--- src/rtl/fir_pkg.sv ---
`default_nettype none
// ============================================================================
// Module   : fir_pkg
// Brief    : Shared widths and helpers for the fir_filter output path.
// Revision : 1.0
// ============================================================================
package fir_pkg;

    localparam int IN_W_DEF  = 16;
    localparam int OUT_W_DEF = 8;

    typedef struct packed {
        logic        sat;
        logic [31:0] value;
    } round_t;

    function automatic int clog2(input int n);
        int r;
        r = 0;
        while ((1 << r) < n) r++;
        return r;
    endfunction

    // Round half up, shift right, clip to out_w bits; one spare bit keeps the add from wrapping.
    function automatic round_t sat_round(input logic [31:0] x, input int shift, input int out_w);
        round_t      res;
        logic [32:0] sum;
        logic [32:0] r;
        logic [32:0] maxv;
        sum       = {1'b0, x} + (33'd1 << (shift - 1));
        r         = sum >> shift;
        maxv      = (33'd1 << out_w) - 33'd1;
        res.sat   = (r > maxv);
        res.value = res.sat ? maxv[31:0] : r[31:0];
        return res;
    endfunction

endpackage
`default_nettype wire

--- src/rtl/fir_out_fifo.sv ---
`default_nettype none
// ============================================================================
// Module   : fir_out_fifo
// Brief    : Show-ahead synchronous FIFO with a registered head word.
// Revision : 1.0
// ============================================================================
module fir_out_fifo
    import fir_pkg::*;
#(
    parameter int DEPTH = 4,
    parameter int W     = 8
) (
    input  logic                  clk,
    input  logic                  rst,
    input  logic                  i_push,
    input  logic [W-1:0]          i_data,
    input  logic                  i_pop,
    output logic [W-1:0]          o_data,
    output logic                  o_full,
    output logic                  o_empty,
    output logic [clog2(DEPTH):0] o_level
);

    localparam int c_AW = clog2(DEPTH);
    localparam int c_LW = c_AW + 1;

    logic [W-1:0]    r_mem [DEPTH];
    logic [c_AW-1:0] r_wptr;
    logic [c_AW-1:0] r_rptr;
    logic [c_LW-1:0] r_level;
    logic [W-1:0]    r_head;

    logic            w_pop;
    logic            w_push;
    logic [c_AW-1:0] w_rptr_nxt;
    logic [c_LW-1:0] w_remain;

    assign o_full     = (r_level == c_LW'(DEPTH));
    assign o_empty    = (r_level == '0);
    assign w_pop      = i_pop & ~o_empty;
    // A pop in the same cycle frees the slot, so a full FIFO still accepts the push.
    assign w_push     = i_push & (~o_full | w_pop);
    assign w_rptr_nxt = r_rptr + c_AW'(w_pop);
    assign w_remain   = r_level - c_LW'(w_pop);

    always_ff @(posedge clk) begin
        if (w_push) begin
            r_mem[r_wptr] <= i_data;
        end
    end

    always_ff @(posedge clk) begin
        if (rst) begin
            r_wptr  <= '0;
            r_rptr  <= '0;
            r_level <= '0;
            r_head  <= '0;
        end else begin
            if (w_push) begin
                r_wptr <= r_wptr + c_AW'(1);
            end
            r_rptr <= w_rptr_nxt;
            case ({w_push, w_pop})
                2'b10:   r_level <= r_level + c_LW'(1);
                2'b01:   r_level <= r_level - c_LW'(1);
                default: r_level <= r_level;
            endcase
            // Head follows the next unread entry; it holds its value once the FIFO drains.
            if (w_remain == '0) begin
                if (w_push) begin
                    r_head <= i_data;
                end
            end else begin
                r_head <= r_mem[w_rptr_nxt];
            end
        end
    end

    assign o_data  = r_head;
    assign o_level = r_level;

endmodule
`default_nettype wire

--- src/rtl/fir_out_decimator.sv ---
`default_nettype none
// ============================================================================
// Module   : fir_out_decimator
// Brief    : Decimate, requantise and buffer the fir_filter output stream.
// Revision : 1.0
// ============================================================================
module fir_out_decimator
    import fir_pkg::*;
#(
    parameter int IN_W  = IN_W_DEF,
    parameter int OUT_W = OUT_W_DEF,
    parameter int SHIFT = 4,
    parameter int DECIM = 2,
    parameter int DEPTH = 4
) (
    input  logic                  clk,
    input  logic                  rst,
    input  logic                  in_valid,
    input  logic [IN_W-1:0]       in_data,
    output logic                  out_valid,
    output logic [OUT_W-1:0]      out_data,
    input  logic                  out_ready,
    output logic                  sat,
    output logic                  ovf,
    output logic [7:0]            drop_cnt,
    output logic [clog2(DEPTH):0] level,
    input  logic                  ovf_clr
);

    localparam int c_PH_W = (DECIM > 1) ? clog2(DECIM) : 1;

    logic [c_PH_W-1:0] r_phase;
    logic              r_s1_valid;
    logic [OUT_W-1:0]  r_s1_data;
    logic              r_sat;
    logic              r_ovf;
    logic [7:0]        r_drop_cnt;

    round_t            w_rq;
    logic              w_keep;
    logic              w_full;
    logic              w_empty;
    logic              w_pop;
    logic              w_drop;

    assign w_keep = in_valid & (r_phase == '0);
    assign w_rq   = sat_round(32'(in_data), SHIFT, OUT_W);

    generate
        if (OUT_W < 32) begin : g_trim
            logic w_unused_hi;
            assign w_unused_hi = ^w_rq.value[31:OUT_W];
        end
    endgenerate

    always_ff @(posedge clk) begin
        if (rst) begin
            r_phase <= '0;
        end else if (in_valid) begin
            if (r_phase == c_PH_W'(DECIM - 1)) begin
                r_phase <= '0;
            end else begin
                r_phase <= r_phase + c_PH_W'(1);
            end
        end
    end

    always_ff @(posedge clk) begin
        if (rst) begin
            r_s1_valid <= 1'b0;
            r_s1_data  <= '0;
            r_sat      <= 1'b0;
        end else begin
            r_s1_valid <= w_keep;
            r_s1_data  <= w_rq.value[OUT_W-1:0];
            r_sat      <= w_keep & w_rq.sat;
        end
    end

    fir_out_fifo #(
        .DEPTH (DEPTH),
        .W     (OUT_W)
    ) u_fifo (
        .clk     (clk),
        .rst     (rst),
        .i_push  (r_s1_valid),
        .i_data  (r_s1_data),
        .i_pop   (out_ready),
        .o_data  (out_data),
        .o_full  (w_full),
        .o_empty (w_empty),
        .o_level (level)
    );

    assign out_valid = ~w_empty;
    assign w_pop     = out_valid & out_ready;
    assign w_drop    = r_s1_valid & w_full & ~w_pop;

    // A drop in the same cycle as a clear takes priority so no loss goes unreported.
    always_ff @(posedge clk) begin
        if (rst) begin
            r_ovf      <= 1'b0;
            r_drop_cnt <= '0;
        end else if (w_drop) begin
            r_ovf <= 1'b1;
            if (r_drop_cnt != 8'hFF) begin
                r_drop_cnt <= r_drop_cnt + 8'd1;
            end
        end else if (ovf_clr) begin
            r_ovf      <= 1'b0;
            r_drop_cnt <= '0;
        end
    end

    assign sat      = r_sat;
    assign ovf      = r_ovf;
    assign drop_cnt = r_drop_cnt;

endmodule
`default_nettype wire
--- config.mk ---
export PLATFORM = asap7
export DESIGN_NAME = fir_out_decimator
export DESIGN_NICKNAME = d
export VERILOG_FILES = /design/src/rtl/fir_pkg.sv /design/src/rtl/fir_out_fifo.sv /design/src/rtl/fir_out_decimator.sv
export SDC_FILE = /design/constraint.sdc
export NUM_CORES = 1
export LEC_CHECK = 0
export BUFFER_PORTS_ARGS = -buffer_cell BUFx2_ASAP7_75t_R
export CORE_MARGIN = 2
export CORE_UTILIZATION = 45
export CORNER = TC
export CTS_BUF_LIST = BUFx8_ASAP7_75t_R BUFx16f_ASAP7_75t_R
export DETAILED_ROUTE_END_ITERATION = 6
export PLACE_DENSITY_LB_ADDON = 0.12
export SYNTH_ARGS = -nofsm -noshare
export SYNTH_HDL_FRONTEND = slang
export SYNTH_SLANG_ARGS = --single-unit
--- constraint.sdc ---
# times in ps, capacitances in fF
create_clock -name clk -period 450 [get_ports clk]
set_clock_uncertainty 20 [all_clocks]
set_input_delay 90 -clock clk [delete_from_list [all_inputs] [get_ports clk]]
set_output_delay 90 -clock clk [all_outputs]
set_load 0.5 [all_outputs]
==> reports/results.tsv, run 1 <==
metric	value	unit
p_total	0.433	mW
drt_first_pass_iters	4	
fillCellCount	578	
synthCells	361	
cts-htree-levels	3	
root_buffer	BUFx8	
crit_buf_inv	1	
postSynthAreaPerCell	0.137	um^2
overflow	0	
cp_top_family	simple AND/OR/NAND/NOR gates	
clk_pin_slew	15	ps
p_sw_share	25.6	%
reg2reg_depth	5	
synth_warnings	1	
p_comb_share	13.2	%
die_h	14.5	um
period_share	72.0	%
cts_tree	built	
cts.sinks	67	
seq_area_frac_synth	39.6	%
reg2reg_slack	126	ps
wl_m2	406	um
m4_length	78	um
ys_seq_elements	67	
hold_viol_final	0	
crit_chain	NOR2x1 > AO21x1 > BUFx3 > OR3x1 > AOI21x1	
syn_to_final_growth	11.5	%
r2r-end	u_fifo.r_mem[0][1]$_DFFE_PP_	
drc	0	
final.setup.tns	0	ps
seq_power_share	54.4	%
die_x	14.5	um
intPower	0.322	mW
grt_pass1_vias	3013	
ctsResizeCount	0	
vias_per_cell	6.71	
worst_pin_slew	119	ps
grt_pass1_wl	1500	um
register_area	19.5	um^2
io_buffers	39	
dieArea	209	um^2
drive_gt1_share	32.8	%
rsz0062_at_grt	no	
place_congestion	0.537	
worstHoldPathCells	1	
ant_nets	0	
std_cell_rows	38	
netlist_area	49.3	um^2
postCtsHoldBufs	0	
cp.required	469	ps
multiInputGateArea	26.4	um^2
io_pins	43	
mappedNetlistNets	382	
async_reset_ff_share	0	%
min_from	u_fifo.r_mem[3][6]$_DFFE_PP_	
postCtsSetupRepairBufs	0	
setup_violations	0	
nets	417	
ir_drop	0.00331	V
grt_max_degree	18	
vias	3196	
m3WireLength	407	um
fin_crit	324	ps
holdPathEnd	u_fifo.r_mem[3][6]$_DFFE_PP_	
rr_startpoint	u_fifo.o_level[2]$_SDFFE_PP0P_	
power.density	7870	mW/mm^2
relSlewSlack	62.9	%
utilization	51.7	%
track_usage	5.57	%
synth_ff_type	DFFHQNx1	
switchingPower	0.111	mW
routed_wl	917	um
clkPwrFrac	32.4	%
n_antenna_cell	0	
insertion_delay	53	ps
holdCritPathClass	reg -> reg	
cts_buffers	9	
fmax	3.09	GHz
worst-path-max-fanout	9	
endpoint_kind	flip-flop	
crit_path_start_kind	flip-flop	
core	106	um^2
post-place-ws	87.0	ps
cts_max_path_buffers	2	
maxCapViolations	0	
drtIter0Drc	59	
avgRoutedWirePerCell	1.93	um
start_util	46.4	%
crit_slowest_cell	DFFHQNx1	
yosysUniqueCellTypes	31	
slew_viol_final	0	
worst_slack	126	ps
cp.arrival	343	ps
dp_hpwl	670	um
outcome	complete, no violations	
p_leak	48.4	nW
crit_type	reg -> reg	
critPathMaxStageDelay	83	ps
[logic make-up (layout without fill, tap and decap cells)]
family,count (synthesis),after routing,synth area share [%]
buffers and inverters,53,92,6.80
AND/OR/NAND/NOR,134,134,25.2
XOR/XNOR,7,7,2.28
AO/OA/AOI/OAI,100,100,26.1
flip-flops,67,67,39.6
[power groups by stage]
stage | logic, mW | registers, mW | clock network [mW]
after global placement | 0.0571 | 0.241 | 0
final | 0.0571 | 0.235 | 0.140
after detailed placement | 0.0578 | 0.241 | 0
after CTS | 0.0579 | 0.236 | 0.142
after global routing | 0.0607 | 0.237 | 0.149
after floorplan | 0.0490 | 0.238 | 0
[per-stage QoR]
step | cells | hold WS [ps] | cell area [um^2]
floorplan | 361 | 30.5 | 49.3
global placement | 461 | 31.8 | 53.0
detailed placement | 461 | 32.3 | 53.0
CTS | 476 | 32.5 | 55.0
global route | 476 | 34.2 | 55.0
finish | 476 | 32.0 | 55.0
[Yosys cell counts (all sizes together), types with 6 or more instances]
cell,n,area (um^2)
DFFHQN,67,19.5
AOI21,46,5.37
AND2,45,3.94
INV,33,1.50
AND3,29,2.65
AOI211,25,4.37
BUF,20,1.85
OR3,20,1.75
AO21,14,1.22
NAND2,11,1.02
OR4,8,0.816
NOR2,7,0.612
OA21,6,0.612
[worst max path at each step]
stage / start / end / slack (ps) / depth (start not counted)
2_1_floorplan: out_ready / u_fifo.r_mem[2][0]$_DFFE_PP_ / 135 / 7
3_3_place_gp: out_ready / u_fifo.r_mem[0][3]$_DFFE_PP_ / 88 / 6
3_5_place_dp: out_ready / u_fifo.r_mem[2][0]$_DFFE_PP_ / 87 / 6
4_1_cts: u_fifo.o_level[2]$_SDFFE_PP0P_ / u_fifo.r_mem[2][0]$_DFFE_PP_ / 127 / 5
5_1_grt: u_fifo.o_level[2]$_SDFFE_PP0P_ / u_fifo.r_mem[3][6]$_DFFE_PP_ / 116 / 5
6_report: u_fifo.o_level[2]$_SDFFE_PP0P_ / u_fifo.r_mem[0][1]$_DFFE_PP_ / 126 / 5
[sequential cells by signal (all words and copies together) (netlist names)]
name            flops
ovf                 1
u_fifo.o_level      3
r_phase             1
u_fifo.o_data       8
u_fifo.r_rptr       2
sat                 1
r_s1_valid          1
r_s1_data           8
drop_cnt            8
u_fifo.r_wptr       2
u_fifo.r_mem       32
[worst reg2reg max path, stage delays in order (launching register included)]
cell      delay, ps
DFFHQNx1         83
NOR2x1           41
AO21x1           42
BUFx3            36
OR3x1            63
AOI21x1          25
[per-layer routing]
metal / share of wire, % / vias up / track usage (%)
M7: 0 / - / 0
M3: 44 / 124 / 9.71
M5: 2.7 / 0 / 1.87
M6: 0 / 0 / 0
M4: 8.5 / 27 / 2.90
M1: - / 1321 / -
M2: 44 / 1724 / 13.0
[cell usage in the layout, fill, tap and decap left out]
master    instances
INVx1            33
XNOR2x2           5
XOR2x2            2
AO21x1           14
AOI21x1          46
BUFx2            39
DFFHQNx1         67
OR3x1            20
NAND2x1          10
OA211x2           4
OAI21x1           2
OR2x2             5
BUFx8            10
AO31x2            2
AND3x1           28
NOR2x1            7
OA21x2            6
AND2x2           45
INVx2             4
NAND2x2           1
BUFx3             5
AOI211x1         25
AND3x4            1
AND5x1            1
OR4x1             8
INVx4             1
NAND3x2           1
AO221x1           1
AND4x1            3
OR5x1             4
[layout make-up]
class	instances	area share (%)
repair buffers	44	5.97
clock buffers	10	3.18
multi-input cells	241	48.1
well taps	76	4.03
flip-flops and latches	67	35.5
clock inverters	5	0.477
inverters	33	2.73
Note: power is estimated with default switching activity, not from simulation.
==> inputs of run 2 (changes only) <==
Clock period 450 ps to 334 ps, I/O delays scaled along.
==> run 2 against run 1 <==
Die area did not move. Highest routed layer unchanged. Global-route usage fell by 0.092 points. Combinational power rose by 35%. Routed wire length fell by 2.1%. First-iteration DRC count rose to 2.8 times the previous value. Cell area rose by 1.2%. Final cell count rose by 1.1%.
==> reports/results.tsv, run 2 (synthesis gave the netlist of run 1 again) <==
metric	value	unit
std_cell_rows	38	
critPathMaxStageDelay	74	ps
die_h	14.5	um
dieArea	209	um^2
p_leak	49.7	nW
endpoint_kind	flip-flop	
grt_pass1_wl	1520	um
crit_slowest_cell	DFFHQNx1	
io_buffers	39	
power.density	10900	mW/mm^2
outcome	complete, no violations	
period_share	93.4	%
core	106	um^2
crit_type	reg -> reg	
regMostFlops	u_fifo.r_mem	
drt_first_pass_iters	4	
cts_buffers	9	
ant_nets	0	
die_x	14.5	um
crit_chain	AND3x4 > OR3x1 > NAND2x2 > AOI211x1 > OR3x1	
setup_violations	0	
drive_gt1_share	33.3	%
worst_pin_slew	94.3	ps
relSlewSlack	70.5	%
final.setup.tns	0	ps
track_usage	5.48	%
syn_to_final_growth	12.9	%
hold_viol_final	0	
cpMostUsedCell	OR3x1	
fin_crit	312	ps
postCtsSetupRepairBufs	0	
fmax	3.21	GHz
cts_max_path_buffers	2	
overflow	0	
worst-path-max-fanout	16	
routed_wl	898	um
cts-htree-levels	3	
m3WireLength	408	um
wl_m2	398	um
cts_tree	built	
grt_max_degree	18	
drc	0	
start_util	46.4	%
insertion_delay	52	ps
vias_per_cell	6.57	
place_congestion	0.568	
grt_pass1_vias	3129	
cp.required	361	ps
drtIter0Drc	163	
vias	3158	
slew_viol_final	0	
m4_length	66	um
maxCapViolations	0	
rsz0062_at_grt	no	
final_common_cell	DFFHQNx1	
n_antenna_cell	0	
ctsResizeCount	0	
clk_pin_slew	14	ps
postCtsHoldBufs	0	
cp.arrival	338	ps
root_buffer	BUFx8	
crit_path_start_kind	flip-flop	
io_pins	43	
cts.sinks	67	
ir_drop	0.00375	V
final_cell_mix	67 x DFFHQNx1, 46 x AOI21x1, 45 x AND2x2, 39 x BUFx2, 34 x INVx1	
largest_reg_flops	32	
dp_hpwl	680	um
holdCritPathClass	in -> reg	
nets	422	
p_total	0.604	mW
avgRoutedWirePerCell	1.87	um
[run 2: area by class of cell]
cell class / instances / area, um^2
clock buffer: 11 / 2.07
clock inverter: 4 / 0.190
timing repair buffer: 49 / 3.72
multi-input combinational: 241 / 26.4
inverter: 33 / 1.50
tap: 76 / 2.22
sequential: 67 / 19.5
fill: 568 / 50.7
[run 2: worst max-delay path: cells and delay by family (launching register included)]
kind / cells / cell delay, ps
simple gates: 4 / 165
flops: 1 / 74
compound gates: 1 / 41
[run 2: metrics by stage]
step / util [%] / area (um^2) / worst slack, ps / hold WS (ps) / instances
floorplan: - / 49.3 / 42.2 / 30.5 / 361
global placement: 50.2 / 53.4 / 15.9 / 31.8 / 466
detailed placement: 50.2 / 53.4 / 15.7 / 32.4 / 466
CTS: 52.3 / 55.7 / 23.9 / 15.9 / 481
global route: 52.3 / 55.7 / 12.4 / 16.2 / 481
finish: 52.3 / 55.7 / 22.1 / 17.0 / 481
[run 2: report_power, final]
group / switching (mW) / leakage, nW / internal (mW) / total [mW]
clock: 0.0859 / 3.03 / 0.124 / 0.210
sequential: 0.0266 / 14.9 / 0.290 / 0.317
combinational: 0.0378 / 31.8 / 0.0394 / 0.0773
total: 0.150 / 49.7 / 0.454 / 0.604
[run 2: worst paths after layout]
check                                               startpoint                       endpoint  slack, ps  cells after the start
worst max-delay path            u_fifo.o_level[0]$_SDFFE_PP0P_  u_fifo.o_data[7]$_SDFFE_PP0P_         22                      5
worst min-delay path                                  in_valid          r_s1_valid$_SDFF_PP0_         17                      2
worst max register to register  u_fifo.o_level[0]$_SDFFE_PP0P_  u_fifo.o_data[7]$_SDFFE_PP0P_         22                      5
worst min register to register    u_fifo.r_mem[1][4]$_DFFE_PP_   u_fifo.r_mem[1][4]$_DFFE_PP_         32                      1
[run 2: routing by layer]
layer  track usage [%]  part of all wire, %
M2                12.5                   44
M3                10.2                   45
M4                2.30                  7.3
M5                1.78                  2.8
M6                   0                    0
M7                   0                    0
==> inputs of run 3 (changes only) <==
Settings changed: REMOVE_ABC_BUFFERS set to 1.
==> run 3 against run 2 <==
Cell area decreased by 0.21%. Utilization decreased by 0.11 points. Setup slack improved by 4.3 ps. First-iteration DRC count decreased by 60%. Fmax increased by 1.4%. Register-to-register slack improved by 4 ps. Power decreased by 1.5%. Sequential cell count unchanged. Critical path depth unchanged. Global-route usage decreased by 0.077 points. Final cell count unchanged.
==> reports/results.tsv, run 3 (synthesis gave the netlist of run 1 again) <==
metric	value	unit
outcome	complete, no violations	
cts_buffers	9	
overflow	0	
largest_reg_flops	32	
avgRoutedWirePerCell	1.88	um
postCtsHoldBufs	0	
cts_max_path_buffers	2	
fmax	3.25	GHz
final.setup.tns	0	ps
track_usage	5.40	%
cpMostUsedCell	OR3x1	
rsz0062_at_grt	no	
insertion_delay	53	ps
final_common_cell	DFFHQNx1	
std_cell_rows	38	
dieArea	209	um^2
n_antenna_cell	0	
hold_viol_final	0	
final_cell_mix	67 x DFFHQNx1, 46 x AOI21x1, 45 x AND2x2, 39 x BUFx2, 35 x INVx1	
grt_pass1_wl	1490	um
place_congestion	0.532	
endpoint_kind	flip-flop	
drt_first_pass_iters	3	
critPathMaxStageDelay	74	ps
slew_viol_final	0	
dp_hpwl	685	um
worst_pin_slew	95.3	ps
core	106	um^2
dp.cells	466	
io_buffers	39	
drtIter0Drc	65	
vias	3234	
setup_violations	0	
regMostFlops	u_fifo.r_mem	
relSlewSlack	70.2	%
cts.sinks	67	
crit_chain	AND3x4 > OR3x1 > NAND2x2 > AOI211x1 > OR3x1	
syn_to_final_growth	12.6	%
drc	0	
worst-path-max-fanout	16	
root_buffer	BUFx8	
cts_tree	built	
routed_wl	906	um
top_layer	M5	
grt_max_degree	18	
crit_path_start_kind	flip-flop	
drive_gt1_share	33.1	%
power.density	10700	mW/mm^2
wl_m2	414	um
io_pins	43	
m4_length	56	um
holdCritPathClass	in -> reg	
ir_drop	0.00381	V
p_leak	49.5	nW
reg2reg_slack	26	ps
ctsResizeCount	0	
grt_pass1_vias	3089	
nets	422	
die_h	14.5	um
fin_crit	308	ps
fillCellCount	548	
clk_pin_slew	14	ps
period_share	92.1	%
cp.arrival	335	ps
cp.required	362	ps
crit_type	reg -> reg	
vias_per_cell	6.72	
postCtsSetupRepairBufs	0	
ant_nets	0	
final_area	55.5	um^2
die_x	14.5	um
m3WireLength	417	um
start_util	46.4	%
crit_slowest_cell	DFFHQNx1	
maxCapViolations	0	
instances_no_fill	481	
cts-htree-levels	3	
dpl_cell_area	53.4	um^2
## run 3: changes by cell type in the layout (fill, tap and decap cells not counted)
cell	change
INVx3	+1
INVx1	+1
INVx2	-1
BUFx8	-1
## run 3: metrics by stage
stage / util [%] / setup WS, ps / hold WS (ps) / total power [mW]
6_report: 52.2 / 26.4 / 14.4 / 0.595
5_1_grt: 52.2 / 13.8 / 14.6 / 0.613
4_1_cts: 52.2 / 24.2 / 14.1 / 0.599
3_5_place_dp: 50.2 / 17.1 / 32.1 / 0.403
3_3_place_gp: 50.2 / 18.4 / 31.7 / 0.402
2_1_floorplan: - / 0.154 / 30.5 / 0.379
## run 3: area by class of cell
cell class / instances / area (um^2) / share of cell area (%)
clock buffers: 10 / 1.90 / 3.41
clock inverters: 5 / 0.248 / 0.446
inverters: 33 / 1.50 / 2.70
multi-input cells: 241 / 26.4 / 47.6
flip-flops and latches: 67 / 19.5 / 35.2
well taps: 76 / 2.22 / 3.99
repair buffers: 49 / 3.72 / 6.69
## run 3: worst max-delay path: cells and delay by family (launching register included)
kind	cells	cell delay (ps)
simple gates	4	164
flops	1	74
compound gates	1	40
## run 3: per-layer routing
layer	track usage, %	vias up
M5	1.43	0
M3	9.91	110
M4	2.50	29
M7	0	-
M2	12.6	1764
M6	0	0
M1	-	1331
## run 3: where the power goes
| group | switching [mW] | internal [mW] |
|---|---|---|
| Clock | 0.0853 | 0.115 |
| Sequential | 0.0269 | 0.290 |
| Combinational | 0.0379 | 0.0394 |
## run 3: worst paths after layout
path / from / cells after the start / to
worst max register to register: u_fifo.o_level[0]$_SDFFE_PP0P_ / 5 / u_fifo.o_data[6]$_SDFFE_PP0P_
worst max-delay path: u_fifo.o_level[0]$_SDFFE_PP0P_ / 5 / u_fifo.o_data[6]$_SDFFE_PP0P_
worst min-delay path: rst / 2 / u_fifo.o_level[1]$_SDFFE_PP0P_
worst min register to register: u_fifo.r_mem[3][7]$_DFFE_PP_ / 1 / u_fifo.r_mem[3][7]$_DFFE_PP_
